## config.mk

```make
export PLATFORM = ihp-sg13g2
export DESIGN_NAME = mcm_collect
export DESIGN_NICKNAME = d
export VERILOG_FILES = /design/src/rtl/mcm_collect.sv
export SDC_FILE = /design/constraint.sdc
export NUM_CORES = 1
export LEC_CHECK = 0
export CORE_ASPECT_RATIO = 2
export CORE_UTILIZATION = 60
export DETAILED_ROUTE_END_ITERATION = 7
export DONT_BUFFER_PORTS = 1
export PLACE_DENSITY = 0.79
export SLEW_MARGIN = 20
export SYNTH_ARGS = -nofsm -noshare
export SYNTH_HDL_FRONTEND = slang
export SYNTH_SLANG_ARGS = --single-unit
```

## constraint.sdc

```tcl
create_clock -name clk -period 1.5 [get_ports clk]
set_clock_uncertainty 0.15 [all_clocks]
set_input_delay 0 -clock clk [delete_from_list [all_inputs] [get_ports clk]]
set_output_delay 0 -clock clk [all_outputs]
set_load 0.05 [all_outputs]
```

## src/rtl/mcm_collect.sv

```systemverilog
// mcm_collect: gathers one MCM frame from the byte receiver into the MCM RAM.
// A rising edge on iStart launches a one-clk oReq to the MCM. The block then
// waits for the SYNC byte, stores FRAME_LEN data bytes at addresses
// 0..FRAME_LEN-1 and checks the trailing XOR checksum byte. After that it
// holds oDone until the next start edge.
// If the MCM goes quiet for TIMEOUT clks, the rest of the frame is written
// with FILL bytes and oErrTimeout is flagged.
//
// Receive handshake: iRxValid is a one-clk strobe with no back-pressure. A
// byte is consumed in every cycle where iRxValid is high, and back-to-back
// strobes are legal. RAM writes come out one clk later: oWren, oWrAddr and
// oWrData are all registered, and oWren is high for exactly one clk per byte.
module mcm_collect #(
    parameter int          FRAME_LEN = 144,
    parameter logic [7:0]  SYNC      = 8'hA5,
    parameter logic [7:0]  FILL      = 8'h00,
    parameter int          TIMEOUT   = 100000
) (
    input  logic       clk,
    input  logic       reset,
    input  logic       iStart,
    input  logic [7:0] iRxData,
    input  logic       iRxValid,
    output logic       oReq,
    output logic [7:0] oWrAddr,
    output logic [7:0] oWrData,
    output logic       oWren,
    output logic       oDone,
    output logic       oErrTimeout,
    output logic       oErrSum,
    output logic [2:0] oState
);

    typedef enum logic [2:0] {
        S_IDLE      = 3'd0,
        S_REQ       = 3'd1,
        S_WAIT_SYNC = 3'd2,
        S_COLLECT   = 3'd3,
        S_SUM       = 3'd4,
        S_FILL      = 3'd5,
        S_DONE      = 3'd6
    } state_t;

    // The counter is 9 bits wide. With FRAME_LEN=256 it still compares
    // correctly against the last address (255) before the SUM transition.
    localparam logic [8:0]  LAST_ADDR = 9'(FRAME_LEN - 1);
    localparam logic [19:0] TO_LAST   = 20'(TIMEOUT - 1);

    state_t      r_state;
    logic        r_start_d;
    logic [8:0]  r_cnt;
    logic [7:0]  r_acc;
    logic [19:0] r_tcnt;

    logic        w_start_edge;
    logic        w_tmo;

    assign w_start_edge = iStart & ~r_start_d;
    assign w_tmo        = (r_tcnt == TO_LAST);
    assign oState       = r_state;

    // Frame collection FSM with registered RAM-write and status outputs.
    always_ff @(posedge clk or negedge reset) begin
        if (!reset) begin
            r_state     <= S_IDLE;
            r_start_d   <= 1'b0;
            r_cnt       <= '0;
            r_acc       <= '0;
            r_tcnt      <= '0;
            oReq        <= 1'b0;
            oWrAddr     <= '0;
            oWrData     <= '0;
            oWren       <= 1'b0;
            oDone       <= 1'b0;
            oErrTimeout <= 1'b0;
            oErrSum     <= 1'b0;
        end else begin
            r_start_d <= iStart;
            oReq      <= 1'b0;
            oWren     <= 1'b0;
            case (r_state)
                S_IDLE, S_DONE: begin
                    // A start edge releases the packer and arms a new frame.
                    if (w_start_edge) begin
                        r_state     <= S_REQ;
                        oReq        <= 1'b1;
                        oDone       <= 1'b0;
                        oErrTimeout <= 1'b0;
                        oErrSum     <= 1'b0;
                        r_cnt       <= '0;
                        r_acc       <= '0;
                        r_tcnt      <= '0;
                    end
                end
                S_REQ: begin
                    r_state <= S_WAIT_SYNC;
                end
                S_WAIT_SYNC: begin
                    if (iRxValid) begin
                        r_tcnt <= '0;
                        if (iRxData == SYNC) begin
                            r_state <= S_COLLECT;
                        end
                    end else if (w_tmo) begin
                        oErrTimeout <= 1'b1;
                        r_state     <= S_FILL;
                    end else begin
                        r_tcnt <= r_tcnt + 20'd1;
                    end
                end
                S_COLLECT: begin
                    // Bytes equal to SYNC are plain data in this state.
                    if (iRxValid) begin
                        r_tcnt  <= '0;
                        oWren   <= 1'b1;
                        oWrAddr <= r_cnt[7:0];
                        oWrData <= iRxData;
                        r_acc   <= r_acc ^ iRxData;
                        r_cnt   <= r_cnt + 9'd1;
                        if (r_cnt == LAST_ADDR) begin
                            r_state <= S_SUM;
                        end
                    end else if (w_tmo) begin
                        oErrTimeout <= 1'b1;
                        r_state     <= S_FILL;
                    end else begin
                        r_tcnt <= r_tcnt + 20'd1;
                    end
                end
                S_SUM: begin
                    // The checksum byte is compared only; it is never written.
                    if (iRxValid) begin
                        r_tcnt  <= '0;
                        oErrSum <= (iRxData != r_acc);
                        oDone   <= 1'b1;
                        r_state <= S_DONE;
                    end else if (w_tmo) begin
                        oErrTimeout <= 1'b1;
                        oDone       <= 1'b1;
                        r_state     <= S_DONE;
                    end else begin
                        r_tcnt <= r_tcnt + 20'd1;
                    end
                end
                S_FILL: begin
                    // Pad the remaining addresses, one per clk. Input is ignored.
                    oWren   <= 1'b1;
                    oWrAddr <= r_cnt[7:0];
                    oWrData <= FILL;
                    r_cnt   <= r_cnt + 9'd1;
                    if (r_cnt == LAST_ADDR) begin
                        oDone   <= 1'b1;
                        r_state <= S_DONE;
                    end
                end
                default: begin
                    r_state <= S_IDLE;
                end
            endcase
        end
    end

endmodule

```

## ihp-sg13g2_excerpts/config.mk

```make
# Excerpt of ihp-sg13g2/config.mk
# The design's config.mk overrides what is set with ?=.
export DONT_USE_CELLS += \
sg13g2_lgcp_1 \
sg13g2_sighold \
sg13g2_slgcp_1 \
sg13g2_dfrbp_2
export MIN_ROUTING_LAYER    ?= Metal2
export MAX_ROUTING_LAYER    ?= Metal5
```

## ihp-sg13g2_excerpts/tech.lef

```lef
# Excerpt of ihp-sg13g2/lef/sg13g2_tech.lef
LAYER Metal2
  TYPE ROUTING ;
  DIRECTION VERTICAL ;
  PITCH 0.48 ;
  WIDTH 0.20 ;
END Metal2
LAYER Metal3
  TYPE ROUTING ;
  DIRECTION HORIZONTAL ;
  PITCH 0.42 ;
  WIDTH 0.20 ;
END Metal3
LAYER Metal4
  TYPE ROUTING ;
  DIRECTION VERTICAL ;
  PITCH 0.48 ;
  WIDTH 0.20 ;
END Metal4
LAYER Metal5
  TYPE ROUTING ;
  DIRECTION HORIZONTAL ;
  PITCH 0.42 ;
  WIDTH 0.20 ;
END Metal5
# Excerpt of ihp-sg13g2/lef/sg13g2_stdcell.lef
SITE CoreSite
  CLASS CORE ;
  SIZE 0.48 BY 3.78 ;
END CoreSite
```

## ihp-sg13g2_excerpts/setRC.tcl

```tcl
# Excerpt of ihp-sg13g2/setRC.tcl
# Resistance in kohm and capacitance in pF, per um of wire. Final timing uses extracted values instead.
set_layer_rc -layer Metal2 -resistance 2.53519E-03 -capacitance 1.69121E-04
set_layer_rc -layer Metal3 -resistance 1.54329E-03 -capacitance 1.82832E-04
set_layer_rc -layer Metal4 -resistance 6.31424E-04 -capacitance 1.66454E-04
set_layer_rc -layer Metal5 -resistance 6.84051E-04 -capacitance 8.57431E-05
set_wire_rc -signal -resistance 2.07259E-03 -capacitance 1.73072E-04
set_wire_rc -clock -resistance 2.48603E-03 -capacitance 1.44812E-04
```

## ihp-sg13g2_excerpts/cells.lib

```liberty
/* Parts of the Liberty data used for synthesis and timing (excerpt, values as in the source). It
   holds, for a selection of cell families, the type with the most total area after synthesis (run
   1). Some cells of the worst setup path after synthesis (run 1) are included. Delay tables are
   given for some arcs of that path, cut to the rows and columns near its slews and loads. Where
   several tables fit an arc's edges, the slowest sets its delay; tables that set no delay on this
   path are left out. Everything else is left out. */
/* ihp-sg13g2/lib/sg13g2_stdcell_typ_1p20V_25C.lib */
library (sg13g2_stdcell_typ_1p20V_25C) {
  delay_model : table_lookup;
  capacitive_load_unit (1,pf);
  leakage_power_unit : "1pW";
  time_unit : "1ns";
  voltage_unit : "1V";
  nom_temperature : 25;
  nom_voltage : 1.2;
  operating_conditions (sg13g2_stdcell_typ_1p20V_25C) {
    process : 1;
    temperature : 25;
    voltage : 1.2;
  }
  lu_table_template (TIMING_DELAY_7x7ds1) {
    variable_1 : input_net_transition;
    variable_2 : total_output_net_capacitance;
  }
  cell (sg13g2_a21oi_1) {
    area : 9.072;
    cell_leakage_power : 114.477;
    pin (Y) {
      direction : "output";
      function : "!((A1*A2)+B1)";
      timing () {
        related_pin : "A2";
        timing_sense : negative_unate;
        timing_type : combinational;
        cell_rise (TIMING_DELAY_7x7ds1) {
          index_1 ("0.0966, 0.174, 0.3294");
          index_2 ("0.001, 0.0234");
          values ( \
            "0.0831245, 0.219637", \
            "0.100136, 0.247476", \
            "0.12236, 0.296557" \
          );
        }
      }
    }
    pin (A1) {
      direction : "input";
      capacitance : 0.00301392;
    }
    pin (A2) {
      direction : "input";
      capacitance : 0.00304949;
    }
    pin (B1) {
      direction : "input";
      capacitance : 0.00287829;
    }
  }
  cell (sg13g2_buf_2) {
    area : 9.072;
    pin (X) {
      direction : "output";
      function : "A";
      timing () {
        related_pin : "A";
        timing_sense : positive_unate;
        timing_type : combinational;
        cell_rise (TIMING_DELAY_7x7ds1) {
          index_1 ("0.174, 0.3294");
          index_2 ("0.001, 0.0468");
          values ( \
            "0.117733, 0.190429", \
            "0.152792, 0.229717" \
          );
        }
      }
    }
    pin (A) {
      direction : "input";
      capacitance : 0.00261926;
    }
  }
  cell (sg13g2_dfrbpq_1) {
    area : 48.9888;
    cell_leakage_power : 510.516;
    pin (Q) {
      direction : "output";
      function : "IQ";
      timing () {
        related_pin : "CLK";
        timing_sense : non_unate;
        timing_type : rising_edge;
        cell_rise (TIMING_DELAY_7x7ds1) {
          index_1 ("0.0186, 0.0966");
          index_2 ("0.039, 0.0648, 0.108");
          values ( \
            "0.264872, 0.336742, 0.456284", \
            "0.303134, 0.374646, 0.494267" \
          );
        }
      }
    }
    pin (CLK) {
      direction : "input";
      capacitance : 0.00276968;
    }
    pin (D) {
      direction : "input";
      capacitance : 0.00141962;
    }
    pin (RESET_B) {
      direction : "input";
      capacitance : 0.00508666;
    }
    ff (IQ,IQN) {
      clear : "RESET_B'";
      clocked_on : "CLK";
      next_state : "D";
    }
  }
  cell (sg13g2_mux2_1) {
    area : 18.144;
    pin (X) {
      direction : "output";
      function : "(!S*A0)+(S*A1)";
      timing () {
        related_pin : "S";
        timing_sense : negative_unate;
        timing_type : combinational;
        when : "(A0 * !A1)";
        cell_fall (TIMING_DELAY_7x7ds1) {
          index_1 ("0.0186, 0.0966");
          index_2 ("0.001, 0.0234, 0.039");
          values ( \
            "0.138607, 0.204684, 0.240811", \
            "0.171992, 0.237997, 0.274246" \
          );
        }
      }
    }
    pin (A0) {
      direction : "input";
      capacitance : 0.00278055;
    }
    pin (A1) {
      direction : "input";
      capacitance : 0.00288461;
    }
    pin (S) {
      direction : "input";
      capacitance : 0.00505031;
    }
  }
  cell (sg13g2_nand3_1) {
    area : 9.072;
    pin (Y) {
      direction : "output";
      function : "!(A*B*C)";
      timing () {
        related_pin : "A";
        timing_sense : negative_unate;
        timing_type : combinational;
        cell_fall (TIMING_DELAY_7x7ds1) {
          index_1 ("0.174, 0.3294");
          index_2 ("0.001, 0.0234");
          values ( \
            "0.0856332, 0.252329", \
            "0.108146, 0.311207" \
          );
        }
      }
    }
    pin (A) {
      direction : "input";
      capacitance : 0.00287977;
    }
    pin (B) {
      direction : "input";
      capacitance : 0.00300949;
    }
    pin (C) {
      direction : "input";
      capacitance : 0.00297917;
    }
  }
  cell (sg13g2_o21ai_1) {
    area : 9.072;
    cell_leakage_power : 126.64;
    pin (Y) {
      direction : "output";
      function : "!((A1+A2)*B1)";
      timing () {
        related_pin : "A2";
        timing_sense : negative_unate;
        timing_type : combinational;
        cell_rise (TIMING_DELAY_7x7ds1) {
          index_1 ("0.0186, 0.0966, 0.174, 0.3294");
          index_2 ("0.001, 0.0234");
          values ( \
            "0.0584838, 0.216364", \
            "0.0878974, 0.251992", \
            "0.108542, 0.286795", \
            "0.138326, 0.351492" \
          );
        }
      }
    }
    pin (A1) {
      direction : "input";
      capacitance : 0.00337155;
    }
    pin (A2) {
      direction : "input";
      capacitance : 0.0033406;
    }
    pin (B1) {
      direction : "input";
      capacitance : 0.00320963;
    }
  }
}
```

* After elaboration in Yosys (flattened, before gate mapping)
Index checks and enable logic that the tools add are counted.
** Word-level totals
- Output and inout bits :: 24
- Register bits after elaboration :: 62
- Bits of input ports :: 12
** Cells by class
- Bitwise logic cells :: 3
- Multiplexer cells :: 37
- $add $sub $neg :: 2
- Reductions and logical operators :: 17
- Equal/unequal tests :: 20
** Operator list (number)
- $mux 20 :: 3
- $pmux 8 s2 :: 3
- $pmux 20 s2 :: 1
- $mux 8 :: 4
- $mux 3 :: 9
- $pmux 9 s3 :: 1
- $add 20x1->20 const B :: 1
- $eq 20x17->1 const B :: 1
- $mux 9 :: 2
- $pmux 3 s6 :: 1
- $ne 3x3->1 const B :: 4
- $reduce_and 3->1 :: 4
- $ne 2x2->1 const B :: 5
- $add 9x1->9 const B :: 1
- $eq 3x3->1 const B :: 3
- $eq 9x8->1 const B :: 1
- $mux 1 :: 9
- $eq 8x8->1 const B :: 1
- $ne 8x8->1 :: 1
- $reduce_and 4->1 :: 2
- $reduce_bool 2->1 :: 4
- $xor 8x8->8 :: 1
- $eq 3x2->1 const B :: 2
- $pmux 1 s2 :: 3
- other kinds (11) :: 12

* Logic depth before layout (Yosys ltp)
Gate-level depths: netlist (run 1).
- Depth after elaboration :: 4
- Gate-level depth with buffers :: 8
- Depth with buffers taken out :: 5

* Worst setup path before layout (run 1)
Ideal clock, no wire load.
- Path type :: reg2reg
- From :: register r_state[2], in the netlist oState[2]
- To :: register r_cnt[8]
- Stages on the path, launching flop included :: 7
- Slack :: -0.006 ns
- Library setup time :: 0.122 ns
- Arrival time :: 1.234 ns
- Required time :: 1.228 ns
- Buffers on the path :: 1
- Cell sequence :: dfrbpq_1 > buf_2 > nand3b_1 > o21ai_1 > nand3_1 > a21oi_1 > mux2_1
** Between the ends
- Cells in the longest elaborated chain, start to end :: 4
- Elaborated cells between the ends (all ways) :: 10
** Ends and longest elaborated chain
- start: declaration :: RTL line 49 : state_t r_state;
- start signal: assignment :: RTL line 65 : r_state <= S_IDLE;
- start signal: assignment :: RTL line 85 : r_state <= S_REQ;
- start signal: assignment :: RTL line 96 : r_state <= S_WAIT_SYNC;
- $eq 3x3->1 or $logic_not 3->1 (tied branches) :: RTL line 81 : case (r_state)
- $reduce_or 2->1 :: RTL line 81
- $ne 2x2->1 (no line) or $reduce_bool 3->1 (tied branches)
- $reduce_and 3->1 (no line)
- end signal: assignment :: RTL line 119 : r_cnt <= r_cnt + 9'd1;
- end signal: assignment :: RTL line 150 : r_cnt <= r_cnt + 9'd1;
- end: declaration :: RTL line 51 : logic [8:0] r_cnt;
Several ways; a longest one is shown, not always the timed one.
A chain may end at the register's enable or synchronous reset.

* Worst setup path in the final report (run 1)
- From :: register r_cnt[1]
- To :: register r_state[2], in the netlist oState[2]
** Between the ends
- Cells in the longest elaborated chain, start to end :: 3
- Elaborated cells between the ends (all ways) :: 4
** Ends and longest elaborated chain
- $eq 9x8->1 (*) :: RTL line 120, 151
- $ne 3x3->1 (no line) or $ne 2x2->1 (tied branches)
- $reduce_and 5->1 (no line) (*)
- end signal: assignment :: RTL line 121 : r_state <= S_SUM;
- end signal: assignment :: RTL line 125 : r_state <= S_FILL;
- end signal: assignment :: RTL line 153 : r_state <= S_DONE;
Every way passes the cells marked *; elsewhere a longest branch is shown, timed or not.

* Cells and area after synthesis (run 1), for the excerpt's cell types
** Cells by type
- dfrbpq_1 :: number 62, area 3037.3 µm²
- o21ai_1 :: number 50, area 453.6 µm²
- a21oi_1 :: number 41, area 372.0 µm²
- mux2_1 :: number 18, area 326.6 µm²
- nand3_1 :: number 10, area 90.7 µm²
- buf_2 :: number 7, area 63.5 µm²
- other types (27) :: number 188, area 1817.9 µm²
- all cells :: number 376, area 6161.6 µm²

* Worst setup path after synthesis (run 1), arc by arc
Ideal clock, no wire load.
** Launch
- Path type :: reg2reg
- Launch clock arrival :: 0.0000 ns
** Arcs
- dfrbpq_1 :: arc CLK->Q, edge in and out rise->rise, input slew 0.0000 ns, output load 0.0587 pF, cell delay 0.3108 ns, arrival at the output 0.3108 ns
- buf_2 :: arc A->X, edge in and out rise->rise, input slew 0.2447 ns, output load 0.0275 pF, cell delay 0.1769 ns, arrival at the output 0.4876 ns
- nand3b_1 :: arc C->Y, edge in and out rise->fall, input slew 0.0726 ns, output load 0.0092 pF, cell delay 0.1285 ns, arrival at the output 0.6161 ns
- o21ai_1 :: arc A2->Y, edge in and out fall->rise, input slew 0.1039 ns, output load 0.0150 pF, cell delay 0.1935 ns, arrival at the output 0.8097 ns
- nand3_1 :: arc A->Y, edge in and out rise->fall, input slew 0.1876 ns, output load 0.0086 pF, cell delay 0.1454 ns, arrival at the output 0.9551 ns
- a21oi_1 :: arc A2->Y, edge in and out fall->rise, input slew 0.1197 ns, output load 0.0051 pF, cell delay 0.1138 ns, arrival at the output 1.0688 ns
- mux2_1 :: arc S->X, edge in and out rise->fall, input slew 0.0775 ns, output load 0.0014 pF, cell delay 0.1651 ns, arrival at the output 1.2339 ns
** At the end point
- Arrival time :: 1.2339 ns
- Required time :: 1.2281 ns
- Slack :: -0.0059 ns

==> results.json, run 1 <==
{
  "num_vias": 3013,
  "critPathMostFrequentCell": "nand4_1",
  "peakVddDrop_mv": 8.551,
  "grt_pass1_vias": 2859,
  "ys_ff_latch": 62,
  "cellLeakagePower_nw": 216.3,
  "syn_to_final_growth_pct": 21.44,
  "violations": "fanout limit",
  "multi_input_area_um2": 2927,
  "fin_crit_ps": 1443,
  "setup_violations": 0,
  "first_iter_violations": 193,
  "gp_congestion": 0.4427,
  "totalWireLength_um": 11510,
  "start_kind": "register",
  "period_share_pct": 96.19,
  "status": "complete, but fails checks",
  "start_util_pct": 62.02,
  "setup_tns_ps": 0,
  "viasPerCell": 6.786,
  "core_um2": 9936,
  "root_buffer": "buf_8",
  "io_buffers": 0,
  "synth_common_cells": "dfrbpq_1 (62), o21ai_1 (50), a21oi_1 (41)",
  "seqCellArea_um2": 3043,
  "max_slew_margin_pct": 88.66,
  "yosysWarnings": 1,
  "grt_pass1_wl_um": 18390,
  "yosysMostFrequentCell": "dfrbpq_1",
  "grt_overflow": 0,
  "wl_per_cell_um": 25.91,
  "cpPeakStageDelay_ps": 260,
  "syn_inst": 376,
  "hold_viol": 0,
  "crit_chain": "and4_1, nand4_1, a221oi_1, buf_2, nand4_1, o21ai_1",
  "nets": 443,
  "antenna_found_initial": 0,
  "die_area_um2": 19020,
  "fanout_violations": 2,
  "power_mw": 7.043,
  "rsz0062_at_grt": "true",
  "io-pin-count": 36,
  "cp_slowest_cell": "dfrbpq_1",
  "num_rows": 37,
  "yosys.area.top_type_share_pct": 49.29,
  "crit_fanout": 7,
  "critPathArrivalTime_ps": 1460,
  "hold_path_class": "primary input to register",
  "drive_gt1_share_pct": 9.009,
  "yosysSeqAreaShare_pct": 49.29,
  "path_class": "register to register",
  "synth.area.top_cells": "dfrbpq_1 (49%), o21ai_1 (7.4%), a21oi_1 (6.0%)",
  "syn_area_um2": 6162,
  "hpwl_um": 8159,
  "die_w_um": 106.7,
  "fill_cells": 397,
  "drv_slew": 0,
  "syn_avg_cell_area_um2": 16.39,
  "synth_top_area_cell": "dfrbpq_1",
  "powerDensity_nw_per_um2": 941.3,
  "cts_tree": "built",
  "worst_pin_slew_ps": 284.3,
  "drcViolationCount": 0,
  "numCtsBuffers": 17,
  "critPathBufInv": 1,
  "ys.flop_type": "dfrbpq_1",
  "clock_sinks": 62,
  "num_tap_cells": 0,
  "firstDrtPassIters": 4,
  "yosys.cell_types.count": 33,
  "syn_nets": 388,
  "antennaDiodeCount": 0,
  "maxCapViolations": 0,
  "worst_setup_path_end_kind": "register",
  "path_clk_slew_ps": 30,
  "chipHeight_um": 178.3,
  "cts_max_level": 4,
  "clockBufferDepth": 2,
  "critPathTopFamily": "simple AND/OR/NAND/NOR gates",
  "fmax_mhz": 693.0,
  "antenna_left": 0,
  "required_ps": 1510,
  "grt_usage_pct": 8.983,
  "grt_max_degree": 63,
  "insertion_delay_ps": 290
}
per-layer routing:
layer / track usage, % / wire, µm
Metal2: 26.82 / 6858
Metal3: 10.51 / 3780
Metal4: 0.4253 / 866
Metal5: 0 / 0
sequential cells by signal, summed over array words and instances, names as in the netlist:
signal	flops
r_tcnt	20
r_cnt	9
oWrAddr	8
oWrData	8
r_acc	8
oState	3
oDone	1
oErrSum	1
oErrTimeout	1
oReq	1
oWren	1
r_start_d	1
power by group:
part	internal [mW]	total [mW]	switching (mW)
logic	0.571	1.35	0.781
registers	2.82	3.37	0.549
clock network	1.69	2.32	0.626
total	5.09	7.04	1.96
worst min-delay path: stages:
cell and delay, ps:
dlygate4sd3_1 410, nand2_1 70, o21ai_1 50
final cells by class:
class	instances	share of cell area, %
clock buffers	30	11.28
clock inverters	2	0.1455
inverters	16	1.188
multi-input cells	285	39.11
flip-flops and latches	62	40.66
repair buffers	49	7.614
cell usage in the layout, fill, tap and decap left out, types with 3 or more instances in the layout:
cell type / count
dfrbpq_1: 59
o21ai_1: 50
a21oi_1: 41
buf_1: 40
nand2_1: 31
nor2_1: 28
mux2_1: 18
inv_1: 17
buf_16: 17
nand4_1: 14
nor2b_1: 13
dlygate4sd3_1: 13
or3_1: 11
nand3_1: 10
and2_1: 9
xnor2_1: 9
nand2b_1: 6
and4_1: 6
nor3_1: 6
nand3b_1: 5
a21o_1: 5
buf_2: 5
nor4_1: 4
buf_8: 4
and3_1: 3
a22oi_1: 3
dfrbpq_2: 3
timing repair:
action,in CTS,in global routing
hold buffers,12,2
gates resized for setup,0,7
pin swaps,1,4
setup buffers,1,3
setup endpoints to repair,2,20
endpoints found under the hold margin,95,62
per-stage QoR:
stage	setup WS (ps)	area (µm²)	hold slack, ps	instances	util [%]
CTS	67.20	7361	-324.4	439	74.09
global route	-23.98	7483	124.4	444	75.31
detailed placement	20.60	6301	-116.2	394	63.42
floorplan	35.57	6164	-117.8	376	-
finish	57.09	7483	127.4	444	75.31
global placement	48.05	6301	-116.3	394	63.42
logic make-up after synthesis:
logic type,after synthesis,synth area share [%]
buf+inv,29,3.416
simple gates,155,23.91
xor+xnor,9,2.120
flops,62,49.29
mux,19,5.624
compound gates,102,15.63
path summary, 6_finish.rpt:
path / startpoint / endpoint / slack (ps) / cells after the start
min in group asynchronous: reset / r_tcnt[6] / 250 / 2
worst min register to register: r_acc[3] / r_acc[3] / 150 / 1
worst min-delay path: iRxData[0] / r_acc[0] / 130 / 3
max in group asynchronous: reset / r_tcnt[14] / 900 / 2
worst max-delay path: r_cnt[1] / oState[2] / 60 / 6
worst max register to register: r_cnt[1] / oState[2] / 60 / 6
Power figures use the tool's default switching activity.
==> inputs of run 2 (changes only) <==
--- a/config.mk
+++ b/config.mk
@@ -7,6 +7,7 @@
 export LEC_CHECK = 0
 export CORE_ASPECT_RATIO = 2
 export CORE_UTILIZATION = 60
+export CTS_BUF_LIST = sg13g2_buf_16
 export DETAILED_ROUTE_END_ITERATION = 7
 export DONT_BUFFER_PORTS = 1
 export PLACE_DENSITY = 0.79
==> run 2 against run 1 <==
The run still ends with fanout limit unresolved. Sequential power hardly changed. Core utilization is 0.31 points lower. Worst setup slack better by 18 ps. Non-clock buffer count is 2 lower. Largest power group unchanged.
==> results.json, run 2 (same netlist as run 1, synthesis figures left out) <==
{
  "path_clk_slew_ps": 20,
  "fmax_mhz": 701.6,
  "io-pin-count": 36,
  "worstHoldPathCells": 5,
  "drcViolationCount": 0,
  "critPathArrivalTime_ps": 1360,
  "grt_overflow": 0,
  "violations": "fanout limit",
  "clockBufferDepth": 2,
  "maxCapViolations": 0,
  "nets": 441,
  "grt_usage_pct": 9.088,
  "pwr-share-comb_pct": 19.2,
  "largest_reg_flops": 20,
  "setup_violations": 0,
  "viasPerCell": 6.828,
  "wl_per_cell_um": 26.06,
  "start_util_pct": 62.02,
  "hold_viol": 0,
  "p_int_mw": 5.057,
  "cts_tree": "built",
  "first_iter_violations": 204,
  "num_tap_cells": 0,
  "fin_area_um2": 7452,
  "fill_cells": 398,
  "peakVddDrop_mv": 8.566,
  "drv_slew": 0,
  "layout_common_cells": "dfrbpq_1 (58), o21ai_1 (50), a21oi_1 (41), nand2_1 (31), inv_1 (30)",
  "die_area_um2": 19020,
  "fanout_violations": 2,
  "reg_top3": "r_tcnt: 20 flops, r_cnt: 9 flops",
  "clock_sinks": 62,
  "root_buffer": "buf_16",
  "switchingPower_mw": 1.949,
  "firstDrtPassIters": 4,
  "path_class": "register to register",
  "required_ps": 1430,
  "hold_path_class": "primary input to register",
  "worstRegToRegCells": 5,
  "hpwl_um": 8159,
  "period_share_pct": 95.03,
  "worst_setup_path_end_kind": "register",
  "seqCellArea_um2": 3045,
  "grt_pass1_wl_um": 18540,
  "layout.cells.non_filler": 442,
  "antenna_left": 0,
  "totalWireLength_um": 11520,
  "num_rows": 37,
  "drive_gt1_share_pct": 9.502,
  "num_vias": 3018,
  "cellLeakagePower_nw": 218.0,
  "grt_max_degree": 63,
  "syn_to_final_growth_pct": 20.94,
  "die_w_um": 106.7,
  "final_common_cell": "dfrbpq_1",
  "postPlaceCellArea_um2": 6301,
  "regMostFlops": "r_tcnt",
  "antenna_found_initial": 0,
  "io_buffers": 0,
  "worst_pin_slew_ps": 282.4,
  "p_sw_share_pct": 27.82,
  "start_kind": "register",
  "status": "complete, but fails checks",
  "numCtsBuffers": 17,
  "multi_input_area_um2": 2928,
  "core_um2": 9936,
  "antennaDiodeCount": 0,
  "fin_crit_ps": 1425,
  "chipHeight_um": 178.3,
  "cts_max_level": 4,
  "crit_fanout": 8,
  "dp_cells": 394,
  "grt_pass1_vias": 2832,
  "clkPwrFrac_pct": 32.6,
  "seq_power_share_pct": 48.2,
  "insertion_delay_ps": 210,
  "powerDensity_nw_per_um2": 940.3,
  "max_slew_margin_pct": 88.74,
  "gp_congestion": 0.4427
}
[run 2: metrics by stage]
step	TNS [ps]	util (%)	worst slack (ps)	hold slack, ps	total power [mW]
6_report	0	75.00	74.59	19.46	7.007
5_1_grt	-4.471	75.00	-4.079	51.37	7.292
4_1_cts	0	73.74	67.33	-244.8	6.952
3_5_place_dp	0	63.42	20.60	-116.2	4.615
3_3_place_gp	0	63.42	48.05	-116.3	4.574
2_1_floorplan	0	-	35.57	-117.8	4.238
[run 2: layout make-up]
type / count / share of cell area [%]
Multi-Input combinational cell: 285 / 39.30
Clock inverter: 15 / 1.096
Clock buffer: 17 / 10.35
Sequential cell: 62 / 40.86
Timing Repair Buffer: 47 / 7.207
Inverter: 16 / 1.193
[run 2: final timing paths]
kind / slack [ps] / endpoint / start
max: 70 / r_tcnt[3] / r_tcnt[17]
min: 20 / oErrSum / iStart
max reg2reg: 70 / r_tcnt[3] / r_tcnt[17]
min reg2reg: 150 / r_acc[3] / r_acc[3]
max in group asynchronous: 820 / r_tcnt[18] / reset
min in group asynchronous: 330 / r_tcnt[3] / reset
[run 2: power groups by stage]
| stage | sequential [mW] | clock, mW | combinational, mW |
|---|---|---|---|
| floorplan | 3.34 | 0 | 0.899 |
| global placement | 3.37 | 0 | 1.20 |
| detailed placement | 3.39 | 0 | 1.23 |
| CTS | 3.38 | 2.30 | 1.28 |
| global route | 3.42 | 2.37 | 1.50 |
| finish | 3.38 | 2.28 | 1.35 |
[run 2: what timing repair did]
action,4_1_cts,5_1_grt
hold buffers,10,2
hold endpoints to repair,85,62
resized for setup,0,9
setup buffers,1,3
pin swaps,1,5
setup endpoints to repair,2,21
[run 2: critical path, stage by stage, from the launching register on]
cell	delay, ps
dfrbpq_1	200
nor4_1	240
and4_1	270
and3_1	250
or3_1	130
a21oi_1	60
[run 2: layer usage]
layer	vias up	wire length [µm]	global-route usage [%]
Metal5	-	5	0
Metal4	2	771	0.07506
Metal3	128	3868	10.20
Metal2	1376	6874	28.05
Metal1	1512	-	-
==> inputs of run 3 (changes only) <==
--- a/config.mk
+++ b/config.mk
@@ -5,12 +5,14 @@
 export SDC_FILE = /design/constraint.sdc
 export NUM_CORES = 1
 export LEC_CHECK = 0
+export CELL_PAD_IN_SITES_DETAIL_PLACEMENT = 0
+export CELL_PAD_IN_SITES_GLOBAL_PLACEMENT = 1
 export CORE_ASPECT_RATIO = 2
-export CORE_UTILIZATION = 60
+export CORE_UTILIZATION = 50
 export CTS_BUF_LIST = sg13g2_buf_16
 export DETAILED_ROUTE_END_ITERATION = 7
 export DONT_BUFFER_PORTS = 1
-export PLACE_DENSITY = 0.79
+export PLACE_DENSITY_LB_ADDON = 0.1
 export SLEW_MARGIN = 20
 export SYNTH_ARGS = -nofsm -noshare
 export SYNTH_HDL_FRONTEND = slang
==> run 3 against run 2 <==
Hold slack about the same. Worst setup slack improved by 18 ps. Global-route usage decreased by 0.66 points. Clock power about the same. Routed wire length increased by 8.0%. Count of clock-buffer cells in the layout unchanged. Critical endpoint is now r_cnt[8]. The run still ends with fanout limit unresolved. First-iteration DRC count decreased by 2.5%. Largest power group unchanged.
==> results.json, run 3 (same netlist as run 1, synthesis figures left out) <==
{
  "status": "complete, but fails checks",
  "violations": "fanout limit",
  "grt_max_degree": 63,
  "max_slew_margin_pct": 87.07,
  "r2r-end": "r_cnt[8]",
  "final_util_pct": 63.02,
  "cp_slowest_cell": "nand4_1",
  "first_iter_violations": 199,
  "drive_gt1_share_pct": 9.267,
  "insertion_delay_ps": 210,
  "hold_path_class": "primary input to register",
  "root_buffer": "buf_16",
  "powerDensity_nw_per_um2": 931.2,
  "setup_violations": 0,
  "critPathArrivalTime_ps": 1350,
  "wl_per_cell_um": 26.82,
  "grt_pass1_wl_um": 20220,
  "clock_sinks": 62,
  "grt_usage_pct": 8.433,
  "hpwl_um": 9178,
  "fin_area_um2": 7595,
  "grt_overflow": 0,
  "crit_fanout": 6,
  "cts_max_level": 4,
  "layout_common_cells": "dfrbpq_1 (61), o21ai_1 (50), buf_1 (43), a21oi_1 (41), nand2_1 (31)",
  "cts_tree": "built",
  "syn_to_final_growth_pct": 23.26,
  "totalWireLength_um": 12440,
  "regMostFlops": "r_tcnt",
  "cpPeakStageDelay_ps": 220,
  "io_buffers": 0,
  "antennaDiodeCount": 0,
  "peakVddDrop_mv": 6.012,
  "fin_crit_ps": 1407,
  "path_clk_slew_ps": 20,
  "core_um2": 12050,
  "fanout_violations": 2,
  "reg_top3": "r_tcnt: 20 flops, r_cnt: 9 flops",
  "firstDrtPassIters": 4,
  "grt_pass1_vias": 3026,
  "worstHoldPathCells": 4,
  "maxCapViolations": 0,
  "viasPerCell": 6.591,
  "postPlaceCellArea_um2": 6410,
  "io-pin-count": 36,
  "layout.cells.non_filler": 464,
  "worstRegToRegCells": 6,
  "largest_reg_flops": 20,
  "antenna_found_initial": 0,
  "path_class": "register to register",
  "min_from": "iRxData[4]",
  "nets": 463,
  "period_share_pct": 93.82,
  "die_area_um2": 21790,
  "drv_slew": 0,
  "rsz0062_at_grt": "false",
  "power_mw": 7.072,
  "rrSetupSlack_ps": 90,
  "hold_path_end": "oErrSum",
  "num_rows": 41,
  "num_tap_cells": 0,
  "chipHeight_um": 192.0,
  "dp_cells": 412,
  "num_vias": 3058,
  "setup_tns_ps": 0,
  "clockBufferDepth": 2,
  "hold_viol": 0,
  "antenna_left": 0,
  "worst_pin_slew_ps": 324.1,
  "final_common_cell": "dfrbpq_1",
  "start_util_pct": 51.13,
  "gp_congestion": 0.4425,
  "crit_chain": "buf_1, nand4_1, nor4_1, o21ai_1, a21oi_1, mux2_1",
  "cellLeakagePower_nw": 330.6,
  "drcViolationCount": 0,
  "die_w_um": 113.5,
  "worst_setup_path_end_kind": "register",
  "required_ps": 1440,
  "cp-startpoint": "r_cnt[0]",
  "numCtsBuffers": 17,
  "r2r_start": "r_cnt[0]",
  "fmax_mhz": 710.6,
  "start_kind": "register"
}
## run 3: how the worst max path moves through the flow
stage                             to  slack (ps)  cells past startpoint
after floorplan           r_tcnt[14]          40                      6
after global placement      r_acc[4]          60                      6
after detailed placement  r_tcnt[17]          50                      6
after CTS                   r_acc[4]          20                      6
final                       r_cnt[8]          90                      6
after global routing        r_cnt[8]         0.5                      6
## run 3: through the flow
stage,setup WS (ps),hold WS [ps]
floorplan,35.57,-117.8
global placement,60.56,-116.0
detailed placement,45.39,-115.9
CTS,22.24,-253.1
global route,0.5319,41.07
finish,92.66,19.35
## run 3: worst max-delay path: cells and delay by family (launching register included)
family                 cells  cell delay (ps)
and+or+nand+nor            2              410
AOI/OAI and AO/OA          2              230
DFF                        1              180
muxes                      1              170
buffers and inverters      1              140
## run 3: layer usage
metal,up-vias,global-route usage [%],routed length (µm)
Metal4,0,0.08584,305
Metal2,1420,25.02,7872
Metal5,-,0,0
Metal1,1563,-,-
Metal3,75,10.21,4266
## run 3: cell type report
| type | instances | area, µm² |
|---|---|---|
| fillers | 614 | 4456 |
| flip-flops and latches | 62 | 3039 |
| multi-input cells | 285 | 2925 |
| clock buffers | 17 | 771.1 |
| repair buffers | 69 | 689.5 |
| inverters | 16 | 88.91 |
| clock inverters | 15 | 81.65 |
## run 3: power breakdown
part,internal (mW),switching (mW)
registers,2.82,0.498
logic,0.596,0.864
clock network,1.66,0.633
## run 3: repair_timing
action	in CTS	in global routing
setup buffers	0	8
endpoints found under the setup margin	0	39
hold buffers	10	2
resized for setup	0	4
endpoints found under the hold margin	87	62
